## config.mk

```make
export PLATFORM = asap7
export DESIGN_NAME = ring_mem_requester
export DESIGN_NICKNAME = d
export VERILOG_FILES = /design/src/rtl/ring_mem_requester_pkg.sv /design/src/rtl/ring_rd_collector.sv /design/src/rtl/ring_mem_requester.sv
export SDC_FILE = /design/constraint.sdc
export NUM_CORES = 1
export LEC_CHECK = 0
export ABC_AREA = 1
export BUFFER_PORTS_ARGS = -buffer_cell BUFx2_ASAP7_75t_R
export CORE_MARGIN = 1
export CORE_UTILIZATION = 44
export CORNER = BC
export DETAILED_ROUTE_END_ITERATION = 10
export PLACE_DENSITY_LB_ADDON = 0.25
export REMOVE_ABC_BUFFERS = 1
export SYNTH_ARGS = -nofsm -noshare
export SYNTH_HDL_FRONTEND = slang
export SYNTH_SLANG_ARGS = --single-unit
```

## constraint.sdc

```tcl
# times in ps, capacitances in fF
create_clock -name clock -period 320 [get_ports clock]
set_input_delay 64 -clock clock [delete_from_list [all_inputs] [get_ports clock]]
set_output_delay 64 -clock clock [all_outputs]
set_load 0.5 [all_outputs]
```

## src/rtl/ring_mem_requester_pkg.sv

```systemverilog
// Shared ring definitions: slot-type codes, Address word layout, line geometry
// and the requester FSM state type.
package ring_mem_requester_pkg;

    localparam int unsigned RING_LINE_WORDS = 8;

    localparam logic [3:0] SLOT_TOKEN      = 4'd1;
    localparam logic [3:0] SLOT_ADDRESS    = 4'd2;
    localparam logic [3:0] SLOT_WRITE_DATA = 4'd3;
    localparam logic [3:0] SLOT_NULL       = 4'd7;

    localparam int unsigned ADDR_RESEND_BIT = 31;
    localparam int unsigned ADDR_EXCL_BIT   = 29;
    localparam int unsigned ADDR_READ_BIT   = 28;

    typedef enum logic [2:0] {
        StIdle,
        StWaitTok,
        StPass,
        StInsAddr,
        StInsData,
        StWaitRd
    } req_state_e;

    // Address word: {resend=0, 0, excl, read, addr[27:0]}
    function automatic logic [31:0] make_addr_word(input logic excl, input logic read,
                                                   input logic [27:0] addr);
        logic [31:0] w;
        w = {4'b0000, addr};
        w[ADDR_EXCL_BIT] = excl;
        w[ADDR_READ_BIT] = read;
        return w;
    endfunction

    // Resent Address slots belong to someone else's retry and are never touched.
    function automatic logic is_resent(input logic [3:0] slot_type, input logic [31:0] data);
        return (slot_type == SLOT_ADDRESS) && data[ADDR_RESEND_BIT];
    endfunction

endpackage

```

## src/rtl/ring_rd_collector.sv

```systemverilog
// Read-return collector: matches RDdest against this core, counts the words of
// one line and flags the last one. Returns that arrive while not collecting are
// reported as stray.
module ring_rd_collector
    import ring_mem_requester_pkg::*;
#(
    parameter int unsigned LINE_WORDS = RING_LINE_WORDS
) (
    input  logic        clock,
    input  logic        reset,
    input  logic        active,
    input  logic [3:0]  whichCore,
    input  logic [3:0]  RDdest,
    input  logic [31:0] RDreturn,
    output logic        rd_valid,
    output logic [31:0] rd_data,
    output logic        done,
    output logic        stray
);

    localparam int unsigned WC_W = $clog2(LINE_WORDS);

    logic [WC_W-1:0] word_cnt_q;
    logic            hit;

    // Destination 0 is unused by core numbering, so it never matches.
    assign hit = !reset && (RDdest != 4'd0) && (RDdest == whichCore);

    // Accept or flag the return word in the cycle it appears on the bus.
    always_comb begin
        rd_valid = hit && active;
        rd_data  = rd_valid ? RDreturn : 32'd0;
        done     = rd_valid && (word_cnt_q == WC_W'(LINE_WORDS - 1));
        stray    = hit && !active;
    end

    // Word counter restarts whenever collection is not in progress.
    always_ff @(posedge clock) begin
        if (reset || !active) begin
            word_cnt_q <= '0;
        end else if (rd_valid) begin
            word_cnt_q <= done ? '0 : word_cnt_q + WC_W'(1);
        end
    end

endmodule

```

## src/rtl/ring_mem_requester.sv

```systemverilog
// Ring-side initiator for cache-line memory traffic. Grabs the token, grows the
// train count by the slots it needs, waits out the existing train, then inserts
// one Address slot (plus write data) and, for reads, collects the returned line.
module ring_mem_requester
    import ring_mem_requester_pkg::*;
#(
    parameter int unsigned LINE_WORDS = RING_LINE_WORDS,
    parameter int unsigned CNT_W      = 8
) (
    input  logic        clock,
    input  logic        reset,
    input  logic [3:0]  whichCore,
    input  logic [31:0] RingIn,
    input  logic [3:0]  SlotTypeIn,
    input  logic [3:0]  SourceIn,
    output logic [31:0] RingOut,
    output logic [3:0]  SlotTypeOut,
    output logic [3:0]  SourceOut,
    input  logic [31:0] RDreturn,
    input  logic [3:0]  RDdest,
    input  logic        req_valid,
    output logic        req_ready,
    input  logic        req_write,
    input  logic        req_excl,
    input  logic [27:0] req_addr,
    input  logic [31:0] wd_data,
    output logic        wd_rd,
    output logic        rd_valid,
    output logic [31:0] rd_data,
    output logic        done,
    output logic        proto_err
);

    localparam int unsigned WC_W        = $clog2(LINE_WORDS);
    localparam logic [31:0] READ_SLOTS  = 32'd1;
    localparam logic [31:0] WRITE_SLOTS = 32'(LINE_WORDS + 1);

    req_state_e       state_q;
    logic [CNT_W-1:0] pass_cnt_q;
    logic [WC_W-1:0]  word_cnt_q;
    logic             write_q;
    logic             excl_q;
    logic [27:0]      addr_q;
    logic             proto_err_q;

    logic             resent;
    logic             tok_take;
    logic             tok_ovf;
    logic [CNT_W-1:0] tok_cnt;
    logic             ins_fire;
    logic             ins_last;
    logic             drop;
    logic             rd_done;
    logic             rd_stray;

    assign resent   = is_resent(SlotTypeIn, RingIn);
    assign tok_take = (state_q == StWaitTok) && (SlotTypeIn == SLOT_TOKEN);
    // Counts beyond the pass counter's range saturate and are reported.
    assign tok_ovf  = (RingIn >> CNT_W) != 32'd0;
    assign tok_cnt  = tok_ovf ? '1 : RingIn[CNT_W-1:0];
    // Insertion is deferred while a resent Address slot occupies the ring.
    assign ins_fire = !reset && !resent && ((state_q == StInsAddr) || (state_q == StInsData));
    assign ins_last = (state_q == StInsData) && (word_cnt_q == WC_W'(LINE_WORDS - 1));
    assign drop     = ins_fire && (SlotTypeIn != SLOT_NULL);

    assign req_ready = !reset && (state_q == StIdle);
    assign done      = (ins_fire && ins_last) || rd_done;
    assign proto_err = proto_err_q;

    ring_rd_collector #(
        .LINE_WORDS (LINE_WORDS)
    ) u_rd_collector (
        .clock     (clock),
        .reset     (reset),
        .active    (state_q == StWaitRd),
        .whichCore (whichCore),
        .RDdest    (RDdest),
        .RDreturn  (RDreturn),
        .rd_valid  (rd_valid),
        .rd_data   (rd_data),
        .done      (rd_done),
        .stray     (rd_stray)
    );

    // Ring slot mux: pass-through unless rewriting the token or inserting our slot.
    always_comb begin
        RingOut     = RingIn;
        SlotTypeOut = SlotTypeIn;
        SourceOut   = SourceIn;
        wd_rd       = 1'b0;
        if (!reset) begin
            unique case (state_q)
                StWaitTok: begin
                    if (tok_take) begin
                        RingOut = 32'(tok_cnt) + (write_q ? WRITE_SLOTS : READ_SLOTS);
                    end
                end
                StInsAddr: begin
                    if (!resent) begin
                        RingOut     = make_addr_word(excl_q, !write_q, addr_q);
                        SlotTypeOut = SLOT_ADDRESS;
                        SourceOut   = whichCore;
                    end
                end
                StInsData: begin
                    if (!resent) begin
                        RingOut     = wd_data;
                        SlotTypeOut = SLOT_WRITE_DATA;
                        SourceOut   = whichCore;
                        wd_rd       = 1'b1;
                    end
                end
                default: ;
            endcase
        end
    end

    // Request sequencing, pass/word counters and the sticky error flag.
    always_ff @(posedge clock) begin
        if (reset) begin
            state_q     <= StIdle;
            pass_cnt_q  <= '0;
            word_cnt_q  <= '0;
            write_q     <= 1'b0;
            excl_q      <= 1'b0;
            addr_q      <= '0;
            proto_err_q <= 1'b0;
        end else begin
            if (drop || rd_stray || (tok_take && tok_ovf)) begin
                proto_err_q <= 1'b1;
            end
            unique case (state_q)
                StIdle: begin
                    if (req_valid) begin
                        write_q <= req_write;
                        excl_q  <= req_excl;
                        addr_q  <= req_addr;
                        state_q <= StWaitTok;
                    end
                end
                StWaitTok: begin
                    if (tok_take) begin
                        pass_cnt_q <= tok_cnt;
                        state_q    <= (tok_cnt != '0) ? StPass : StInsAddr;
                    end
                end
                StPass: begin
                    // Resent slots are not part of the train being skipped.
                    if (!resent) begin
                        pass_cnt_q <= pass_cnt_q - CNT_W'(1);
                        if (pass_cnt_q == CNT_W'(1)) begin
                            state_q <= StInsAddr;
                        end
                    end
                end
                StInsAddr: begin
                    if (!resent) begin
                        word_cnt_q <= '0;
                        state_q    <= write_q ? StInsData : StWaitRd;
                    end
                end
                StInsData: begin
                    if (!resent) begin
                        word_cnt_q <= word_cnt_q + WC_W'(1);
                        if (ins_last) begin
                            state_q <= StIdle;
                        end
                    end
                end
                StWaitRd: begin
                    if (rd_done) begin
                        state_q <= StIdle;
                    end
                end
                default: state_q <= StIdle;
            endcase
        end
    end

endmodule

```

# Word level (Yosys, flattened, before mapping)
# Index checks and enable logic that the tools add are counted.
[word_totals]
regBits = 48
in_bits = 145
output_inout_bits = 77
word_cells = 102
[op_classes]
n_addsub = 4
n_eq_ne = 20
muxes = 36
n_reduce_logical = 34
[op_table]
columns = ["operator", "count"]
rows = [
  ["32-bit two-way mux", 5],
  ["32-bit one-hot mux with 3 select lines", 1],
  ["3-bit two-way mux", 11],
  ["32-bit nonzero test", 1],
  ["4-bit two-way mux", 7],
  ["8-bit two-way mux", 3],
  ["3-bit one-hot mux with 6 select lines", 1],
  ["2-bit inequality test (second input constant)", 8],
  ["8-bit one-hot mux with 2 select lines", 1],
  ["1-bit logical AND", 14],
  ["3-bit == test (second input constant)", 4],
  ["8-bit by 4-bit adder with 9-bit output", 1],
  ["8-bit by 1-bit == test with 1-bit output (second input constant)", 1],
  ["4-bit one-hot mux with 2 select lines", 1],
  ["8-bit AND reduction", 1],
  ["8-bit nonzero test", 1],
  ["8-bit by 1-bit subtractor with 8-bit output (second input constant)", 1],
  ["3-bit by 1-bit adder with 3-bit output (second input constant)", 2],
  ["3-bit by 2-bit == test with 1-bit output (second input constant)", 2],
  ["3-bit one-hot mux with 2 select lines", 1],
  ["3-bit AND reduction", 2],
  ["1-bit logical OR", 5],
  ["1-bit two-way mux", 5],
  ["4-bit by 1-bit == test with 1-bit output (second input constant)", 1],
  ["other kinds (10)", 14],
]

# Longest topological paths before layout
# Gate-level depths: netlist of the first run.
[depth]
ltp_word = 8
ltp_mapped = 15
depth_no_buf = 15

# Cells and area by module
# A second synthesis of the first run with hierarchy kept.
[hier_totals]
cells_unflattened = 559
hier_area_um2 = 64.589
[modules_own_cells]
columns = ["module", "instances", "cells_per_inst", "area_each_um2"]
rows = [
  ["ring_mem_requester", 1, 477, 53.844],
  ["ring_rd_collector", 1, 82, 10.745],
]

# Worst setup path before layout of the first run
# No wires, ideal clock.
[synth_path]
kind = "in2out"
startpoint = "input port RingIn[17]"
endpoint = "output port RingOut[6]"
arrival_time_ps = 279.6
required_ps = 256.0
slack_ps = -23.6
stages = 15
n_path_buf = 0
path_cell_list = "NOR2x1 NAND2x1 NOR2x1 NAND2x1 NOR2x2 NAND2x1 AND3x2 FAx1 INVx1 NAND2x2 INVx2 NAND2x2 AND2x2 OAI21x1 AOI21x1"
[synth_between]
elab_chain_len = 6
[synth_lines]
columns = ["element", "line", "text"]
rows = [
  ["from (decl)", "ring_mem_requester.sv:13", "input logic [31:0] RingIn,"],
  ["32-bit nonzero test", "ring_mem_requester.sv:59", "assign tok_ovf = (RingIn >> CNT_W) != 32'd0;"],
  ["8-bit two-way mux", "ring_mem_requester.sv:60", "assign tok_cnt = tok_ovf ? '1 : RingIn[CNT_W-1:0];"],
  ["8-bit by 4-bit adder with 9-bit output", "ring_mem_requester.sv:95", "RingOut = 32'(tok_cnt) + (write_q ? WRITE_SLOTS : READ_SLOTS);"],
  ["32-bit two-way mux", "ring_mem_requester.sv:94", "if (tok_take) begin"],
  ["32-bit one-hot mux with 3 select lines", "ring_mem_requester.sv:92", "unique case (state_q)"],
  ["32-bit two-way mux", "ring_mem_requester.sv:91", "if (!reset) begin"],
  ["to (decl)", "ring_mem_requester.sv:16", "output logic [31:0] RingOut,"],
]
# Every way passes these cells.

# Worst setup path after layout of the first run
[layout_path]
startpoint = "input port RingIn[25]"
endpoint = "output port RingOut[6]"
# The elaborated chain is that of the path after synthesis.

==> out/qor.txt, run 1 <==
Final GP Congestion - 0.580
Path type of the worst setup path - primary input to output port
Wire per inst - 2.03 um
Setup TNS Final - -110 ps
I/O Buffers - 221
Top cells by instance count after synthesis - 69 x NAND2x1, 68 x INVx1, 52 x AND2x2, 48 x DFFHQNx1, 42 x AO32x1
Yosys warning count - 1
Synth area leader - DFFHQNx1
Tot GR Track Use - 0.112
Slew HR - 0.635
Dpl cells - 831
Vias in the first global route - 5,908
Antenna cells - 0
M4 wire length - 228 um
Sequential area share after synthesis - 0.235
Max cap viols - 0
Most frequent cell on the critical path - NAND2x1
Worst hold path depth - 2
Post-synth top area share - 0.235
Achievable frequency - 2870 MHz
Synthesized area per cell - 0.112 um2
M3 WL - 831 um
CP max stage cell - AND3x2
Cells after Synth - 532
Post-synth cell types - 41
Crit path cell chain - BUFx4f > NOR2x2 > NAND2x1 > NOR2x1 > NAND2x1 > NOR2x2 > NAND2x1 > AND3x2 > FAx1 > INVx1 > NAND2x2 > INVx3 > NAND2x2 > AND2x4 > OAI21x1 > AOI21x1 > BUFx3
Routed Antenna Nets - 0
Synthesized flop and latch total - 48
Largest net degree at the start of global routing - 38
Core Rows - 42
Reg clk slew, reported paths - 21 ps
M2 wire length - 528 um
RSZ-0062 raised after global routing - yes
Fraction of registers with async set/reset - 0
Flop-to-flop setup slack - 76 ps
# DRC - 0
Crit path DAT - 284 ps
Drt initial violations - 112
Final worst slack - -28.3 ps
# IOs - 222
Area contributors post-synth - DFFHQNx1 23%, NAND2x1 10%, AO32x1 8.2%
# hold bufs at CTS - 0
Post-synthesis cell area - 59.7 um2
Peak supply drop - 4.37 mV
Share of cells above drive strength 1 - 0.536
Max Used Layer - M5
Worst slew pin tran - 117 ps
Die area - 186 um2
Clock sinks - 48
Status - finished, violations left
Clock root cell - BUFx4
Total CTS buffers - 5
CP peak stage delay - 25 ps
CTS tree - done
Layout area overhead - 39.0%
Worst skew pair latency - 44 ps
Final hold viol count - 0
DRT Pass-1 Iters - 4
Final Net Count - 915
Failing checks - negative setup slack
Vias post-DR - 5,878
Clk buf depth - 2
Critical path required time - 256 ps
Fin crit share - 1.09
Worst Setup End Kind - output port
Crit path launch type - primary input
PwrDens - 15,700 nW/um2
Endpoints failing setup - 6
Hold WS - 36.9 ps
Vias per inst - 6.88
Max-slew violations - 0
R2R depth - 7
Core area - 132 um2
Power Total - 1.30 mW
Remaining global-route overflow - 0
Critical path fanouts, max - 5
Final min period - 348 ps
DP Wirelength - 1.38 mm
Top_reg_cell synth - DFFHQNx1
Hold Path Class - primary input to flop
Die height - 13.6 um
Finished Layout Cells - 854
Clk_skew - 2.11 ps
Leak - 55.4 nW
Initial Utilization - 0.453
Die width - 13.6 um
Overall routed net length - 1.73 mm
First-pass GRT wire length - 2.66 mm
H-Tree Depth - 2
Top-count cell post-synth - NAND2x1
==> state kept, by name, indices dropped and copies added (netlist names) <==
register                   cells
excl_q                         1
pass_cnt_q                     8
u_rd_collector.word_cnt_q      3
state_q                        3
addr_q                        28
word_cnt_q                     3
write_q                        1
proto_err                      1
==> critical path: cells and delay by family <==
kind	cells	cell delay (ps)
AO/OA/AOI/OAI	2	17
buffers and inverters	4	49
AND/OR/NAND/NOR	10	137
adder cells (fa/ha/maj)	1	14
==> power breakdown <==
group	leakage, nW	switching [mW]	internal, mW
logic	46.6	0.374	0.357
clock network	0.924	0.0771	0.0872
registers	7.91	0.0622	0.343
==> layer usage <==
layer,global-route usage,up-vias
M1,-,2315
M2,0.210,2971
M3,0.231,439
M4,0.0547,153
M5,0.0512,0
M6,0,0
M7,0,-
==> through the flow <==
step / util / area [um2] / setup slack, ps
global placement: 0.592 / 77.9 / -31.0
finish: 0.630 / 83.0 / -28.3
detailed placement: 0.592 / 77.9 / -34.6
CTS: 0.618 / 81.4 / -27.4
global route: 0.630 / 83.0 / -34.9
floorplan: - / 56.9 / -23.6
==> path summary, 6_finish.rpt <==
| path | from | to |
|---|---|---|
| max | RingIn[25] | RingOut[6] |
| min | req_addr[21] | addr_q[21] |
| max reg2reg | state_q[1] | pass_cnt_q[7] |
| min reg2reg | word_cnt_q[1] | word_cnt_q[1] |
==> cells in the final DEF, fill, tap and decap left out, types with 2 or more instances in the layout <==
| cell | n |
|---|---|
| OAI21x1 | 19 |
| OR4x1 | 2 |
| AND3x2 | 2 |
| BUFx2 | 192 |
| NAND2x1 | 67 |
| AOI22x1 | 6 |
| AOI21x1 | 20 |
| INVx3 | 2 |
| AND3x4 | 2 |
| DFFHQNx1 | 45 |
| DFFHQNx2 | 3 |
| INVx2 | 8 |
| OA21x2 | 13 |
| AO22x1 | 6 |
| BUFx4 | 5 |
| BUFx4f | 10 |
| AND2x2 | 51 |
| BUFx12 | 2 |
| AND4x1 | 3 |
| NOR2x2 | 15 |
| AOI221x1 | 3 |
| AO32x1 | 42 |
| AOI211x1 | 5 |
| BUFx6f | 13 |
| INVx1 | 65 |
| OA211x2 | 30 |
| BUFx3 | 47 |
| NAND2x2 | 4 |
| BUFx12f | 2 |
| NAND3x1 | 2 |
| XOR2x2 | 5 |
| NOR2x1 | 22 |
| AO21x1 | 25 |
| AO21x2 | 2 |
| NOR3x1 | 3 |
| AND3x1 | 17 |
==> area by class of cell <==
cell class	instances	area (um2)
fillers	749	48.7
multi-input cells	374	40.1
repair buffers	263	21.6
flip-flops and latches	48	14.0
inverters	77	3.69
well taps	84	2.45
clock buffers	8	1.09
==> what timing repair did <==
action / CTS / global route
gates resized for setup: 69 / 23
cloned: 0 / 1
setup endpoints to repair: 35 / 35
pin swaps: 33 / 20
setup buffers: 6 / 9
==> kinds of logic after synthesis <==
kind of cell,Yosys count,share of synthesized area
flip-flops,48,0.235
AO/OA/AOI/OAI,173,0.337
XOR/XNOR,5,0.0134
buffers and inverters,110,0.107
AND/OR/NAND/NOR,195,0.305
adder cells (fa/ha/maj),1,0.00342
No activity file was read; power rests on OpenSTA's default activity.
==> run 2: changes to the inputs <==
==> constraint.sdc (replaced) <==
# times in ps, capacitances in fF
create_clock -name clock -period 320 [get_ports clock]
set_input_delay 0 -clock clock [delete_from_list [all_inputs] [get_ports clock]]
set_output_delay 0 -clock clock [all_outputs]
set_load 0.5 [all_outputs]
==> run 2 against run 1 <==
The run now ends clean. Final cell count rose by 8.0%. Via count rose by 4.5%. Largest cell class unchanged. Fmax rose by 12%. Clock power rose by 12%. Sequential cell count did not move. Design area rose by 2.5%. Clock skew rose by 0.98 ps. First-iteration DRC count rose by 20%.
==> out/qor.txt, run 2 (synthesis results as in run 1) <==
Routed Antenna Nets - 0
Clock sinks - 48
Share of cells above drive strength 1 - 0.551
Top Family by Delay on Critical Path - compound AO/OA/AOI/OAI gates
# DRC - 0
Dpl cells - 812
Setup WS pre-CTS - 41.0 ps
Remaining global-route overflow - 0
PwrDens - 15,800 nW/um2
Vias in the first global route - 6,101
DRT Pass-1 Iters - 4
Worst path buffer plus inverter count - 2
Slew HR - 0.693
Wire per inst - 1.89 um
Initial Utilization - 0.453
RSZ-0062 raised after global routing - no
Clk buf depth - 2
Largest Register - addr_q
Layout area overhead - 42.5%
# IOs - 222
Critical path fanouts, max - 31
Endpoints failing setup - 0
Critical path required time - 320 ps
Vias per inst - 6.66
Max reg flops - 28
Final hold viol count - 0
Achievable frequency - 3230 MHz
Most common cell after layout, fill and taps aside - BUFx2
Final worst slack - 10.0 ps
Setup TNS Final - 0 ps
CP max stage cell - DFFHQNx1
Total CTS buffers - 5
Worst slew pin tran - 98.1 ps
Final Net Count - 983
Finished Layout Cells - 922
Clock root cell - BUFx4
Leak - 53.2 nW
Fin crit share - 0.969
Status - finished, final reports clean
Tot GR Track Use - 0.113
Flop-to-flop setup slack - 67 ps
Clk_skew - 3.09 ps
Hold WS - 0.683 ps
Crit path launch type - flop
Die area - 186 um2
Antenna cells - 0
Largest net degree at the start of global routing - 38
Overall routed net length - 1.75 mm
CTS tree - done
H-Tree Depth - 2
Vias post-DR - 6,144
Max cap viols - 0
Die width - 13.6 um
Worst skew pair latency - 45 ps
Final GP Congestion - 0.583
Reg clk slew, reported paths - 22 ps
Commonest cells after routing, fill and taps aside - 317 x BUFx2, 68 x INVx1, 68 x NAND2x1
Drt initial violations - 134
DP Wirelength - 1.35 mm
Power Total - 1.34 mW
Core area - 132 um2
Biggest regs - addr_q: 28 flops, pass_cnt_q: 8 flops
Crit path DAT - 310 ps
Final min period - 310 ps
Die height - 13.6 um
Peak supply drop - 4.25 mV
Crit path cell chain - INVx1 > AND3x4 > OA21x2 > NAND2x1 > AO21x2 > AO32x1 > BUFx2
Hold Path Class - primary input to flop
I/O Buffers - 221
Worst Setup End Kind - output port
Core Rows - 42
Max-slew violations - 0
CP peak stage delay - 54 ps
Path type of the worst setup path - flop to output port
First-pass GRT wire length - 2.70 mm
run 2: changes by cell type in the layout (fill, tap and decap cells not counted), moves of 10 or more:
cell,before,now
BUFx2,192,317
BUFx3,47,14
BUFx4f,10,0
BUFx6f,13,0
NOR2x1,22,33
NOR2x2,15,4
run 2: path summary, 6_finish.rpt:
| kind | start | to | cells after the start |
|---|---|---|---|
| worst min-delay path | reset | pass_cnt_q[5] | 4 |
| worst min register to register | word_cnt_q[1] | word_cnt_q[1] | 1 |
| worst max register to register | state_q[1] | pass_cnt_q[1] | 7 |
| worst max-delay path | state_q[2] | RingOut[20] | 7 |
run 2: worst min-delay path, delay by kind of cell:
family,cells,cell delay [ps]
buffers and inverters,3,49
AO/OA/AOI/OAI,1,8
run 2: cell type report:
type / count / area, um2
clock buffer: 7 / 1.18
clock inverter: 1 / 0.0729
fill: 701 / 46.6
inverter: 77 / 3.63
multi-input combinational: 374 / 39.4
sequential: 48 / 14.0
tap: 84 / 2.45
timing repair buffer: 331 / 24.3
run 2: power by group:
group          total, mW  internal (mW)  switching (mW)
sequential         0.404          0.341          0.0630
combinational      0.757          0.377           0.380
clock              0.183          0.102          0.0812
total               1.34          0.820           0.524
run 2: metal layers:
layer	routed length, um	GRT usage	share of wire
M5	134	0.0491	0.077
M3	859	0.244	0.49
M4	205	0.0483	0.12
M6	0	0	0
M7	0	0	0
M2	545	0.209	0.31
run 2: per-stage QoR:
step	instance area, um2	utilization
2_1_floorplan	56.9	-
3_3_place_gp	76.2	0.579
3_5_place_dp	76.2	0.579
4_1_cts	84.3	0.641
5_1_grt	85.0	0.646
6_report	85.0	0.646
run 2: repair_timing:
action | CTS | global route
cloned | 0 | 0
hold buffers | 94 | 2
endpoints found under the hold margin | 39 | 1
setup endpoints to repair | 20 | 21
pin swaps | 0 | 1
setup buffers | 0 | 6
resized for setup | 1 | 0
==> run 3: changes to the inputs <==
--- a/config.mk
+++ b/config.mk
@@ -8,11 +8,13 @@
 export ABC_AREA = 1
 export BUFFER_PORTS_ARGS = -buffer_cell BUFx2_ASAP7_75t_R
 export CORE_MARGIN = 1
-export CORE_UTILIZATION = 44
+export CORE_UTILIZATION = 45
 export CORNER = BC
 export DETAILED_ROUTE_END_ITERATION = 10
 export PLACE_DENSITY_LB_ADDON = 0.25
 export REMOVE_ABC_BUFFERS = 1
 export SYNTH_ARGS = -nofsm -noshare
 export SYNTH_HDL_FRONTEND = slang
+export SYNTH_HIERARCHICAL = 1
+export SYNTH_MINIMUM_KEEP_SIZE = 0
 export SYNTH_SLANG_ARGS = --single-unit
==> run 3 against run 2 <==
Count of clock-buffer cells in the layout decreased by 2. Sequential cell count is the same. Design area grew 4.0%. Synthesized area rose by 8.2%. Largest power group unchanged. Largest cell class unchanged. Via count increased by 6.0%. Critical path type unchanged. Critical endpoint is now RingOut[27].
==> out/qor.txt, run 3 <==
Placed Area - 80.2 um2
Reg clk slew, reported paths - 19 ps
Vias in the first global route - 6,515
Max-slew violations - 0
Sequential area share after synthesis - 0.217
Synthesized flop and latch total - 48
Remaining global-route overflow - 0
Critical path fanouts, max - 34
Setup TNS Final - 0 ps
Largest Register - addr_q
Peak supply drop - 4.10 mV
Top-count cell post-synth - INVx1
Capturing point of the worst reg2reg path - proto_err
Fraction of registers with async set/reset - 0
GR Util M3 - 0.230
Cells after Synth - 559
Logic pwr share - 0.595
Max cap viols - 0
Tot GR Track Use - 0.116
Worst slew pin tran - 120 ps
Top_reg_cell synth - DFFHQNx1
Total CTS buffers - 5
Die width - 14.0 um
Slew HR - 0.625
Switching pwr - 0.504 mW
Overall routed net length - 1.88 mm
Worst path buffer plus inverter count - 2
PwrDens - 13,900 nW/um2
DRT Pass-1 Iters - 4
RSZ-0062 raised after global routing - no
Path type of the worst setup path - flop to output port
Largest net degree at the start of global routing - 49
Finished Core Util - 0.624
Achievable frequency - 3280 MHz
Share of cells above drive strength 1 - 0.538
Hold WS - 1.91 ps
CP peak stage delay - 58 ps
# IOs - 222
Setup crit end - RingOut[27]
H-Tree Depth - 2
Routed Antenna Nets - 0
Final GP Congestion - 0.611
Crit path cell chain - INVx4 > AND3x4 > NOR2x2 > NAND2x2 > NAND2x2 > NOR2x2 > OAI21x1 > AO32x2 > BUFx2
Clk_skew - 2.32 ps
# DRC - 0
Post-synthesis cell area - 64.6 um2
Post-synth top area share - 0.217
R2R depth - 12
Biggest regs - addr_q: 28 flops, pass_cnt_q: 8 flops
Flop-to-flop setup slack - 50 ps
Leak - 54.2 nW
CP startpoint - state_q[2]
Max reg flops - 28
Worst Setup End Kind - output port
Wire per inst - 1.98 um
Final min period - 305 ps
I/O Buffers - 221
CTS tree - done
RR Startpoint - state_q[2]
Initial Utilization - 0.456
Switching share of power - 0.409
GRT Max-Usage Layer - M2
Reg power frac - 0.317
WP depth - 9
Clock sinks - 48
Clock root cell - BUFx4
Synth area leader - DFFHQNx1
Final Net Count - 1,007
Worst skew pair latency - 44 ps
GR Util M2 - 0.233
Power Total - 1.23 mW
Post-synth cell types - 43
Core Rows - 44
Antenna cells - 0
Drt initial violations - 182
Final hold viol count - 0
Fin crit share - 0.954
Die height - 14.0 um
M4 GRT Util - 0.0515
Int Pwr - 0.727 mW
Area contributors post-synth - DFFHQNx1 22%, NAND2x1 8.8%, AO32x1 7.8%
DP Wirelength - 1.42 mm
CP max stage cell - DFFHQNx2
Status - finished, final reports clean
Clk buf depth - 2
Vias post-DR - 6,513
Yosys warning count - 33
Post-route cell area - 88.4 um2
Top cells by instance count after synthesis - 73 x INVx1, 65 x NAND2x1, 53 x NOR2x1, 48 x DFFHQNx1, 43 x AO32x1
Hold Path Class - primary input to flop
Commonest cells after routing, fill and taps aside - 324 x BUFx2, 72 x INVx1, 64 x NAND2x1
Vias per inst - 6.88
Most common cell after layout, fill and taps aside - BUFx2
Endpoints failing setup - 0
Critical path required time - 320 ps
Worst hold path depth - 5
Crit path DAT - 305 ps
Synthesized area per cell - 0.116 um2
Top Family by Delay on Critical Path - simple AND/OR/NAND/NOR gates
Layout area overhead - 36.9%
Clk network pwr share - 0.088
Core area - 142 um2
Crit path launch type - flop
First-pass GRT wire length - 2.95 mm
Die area - 195 um2
[run 3: cell types whose count changed after synthesis, sizes merged, moves of 4 or more]
cell    previous run  this run
OAI21             19        24
AOI211             5         1
AO22               6         1
NAND2             71        67
BUF               33        38
AND3              21        48
NOR2              37        58
AO32              42        50
AND2              52        18
[run 3: tightest hold or removal path, delay by kind of cell]
kind,cells,cell delay [ps]
buffers and inverters,3,37
AO/OA/AOI/OAI,1,8
AND/OR/NAND/NOR,1,13
[run 3: power by group through the flow]
stage | combinational, mW | sequential [mW] | clock [mW]
floorplan | 0.517 | 0.391 | 0
global placement | 0.653 | 0.397 | 0
detailed placement | 0.660 | 0.398 | 0
CTS | 0.728 | 0.389 | 0.110
global route | 0.765 | 0.394 | 0.117
finish | 0.732 | 0.390 | 0.108
[run 3: repair_timing]
item / CTS / global route
setup buffers: 1 / 0
hold buffers: 103 / 0
gates resized for setup: 2 / 0
hold endpoints to repair: 40 / 0
endpoints found under the setup margin: 26 / 0
[run 3: layout make-up]
| type | instances | area, um2 |
|---|---|---|
| tap | 88 | 2.57 |
| timing repair buffer | 332 | 24.4 |
| clock buffer | 5 | 0.510 |
| sequential | 48 | 14.0 |
| fill | 833 | 53.3 |
| multi-input combinational | 397 | 43.5 |
| inverter | 77 | 3.48 |
[run 3: kinds of logic (layout without fill, tap and decap cells)]
kind of cell	Yosys count	in the layout	synth area share
simple gates	212	212	0.337
buf+inv	115	414	0.113
compound gates	176	177	0.312
fa+ha+maj	1	1	0.00316
flops	48	48	0.217
xor+xnor	7	7	0.0178
[run 3: worst min-delay path by stage]
| stage | start | end | slack [ps] |
|---|---|---|---|
| floorplan | reset | pass_cnt_q[2] | -5 |
| global placement | req_addr[21] | addr_q[21] | 22 |
| detailed placement | req_addr[23] | addr_q[23] | 23 |
| CTS | RingIn[3] | pass_cnt_q[3] | 1 |
| global route | RingIn[3] | pass_cnt_q[3] | 0.8 |
| finish | reset | u_rd_collector/word_cnt_q[2] | 2 |
[run 3: per-stage QoR]
step,std cells,setup slack [ps]
detailed placement,837,32.1
CTS,947,15.1
finish,947,14.7
global route,947,1.71
global placement,837,41.0
floorplan,521,-27.7
[run 3: metal layers]
layer / vias up / wire length, um
M1: 2554 / -
M2: 3276 / 614
M3: 534 / 854
M4: 149 / 261
M5: 0 / 145
M6: 0 / 0
M7: - / 0
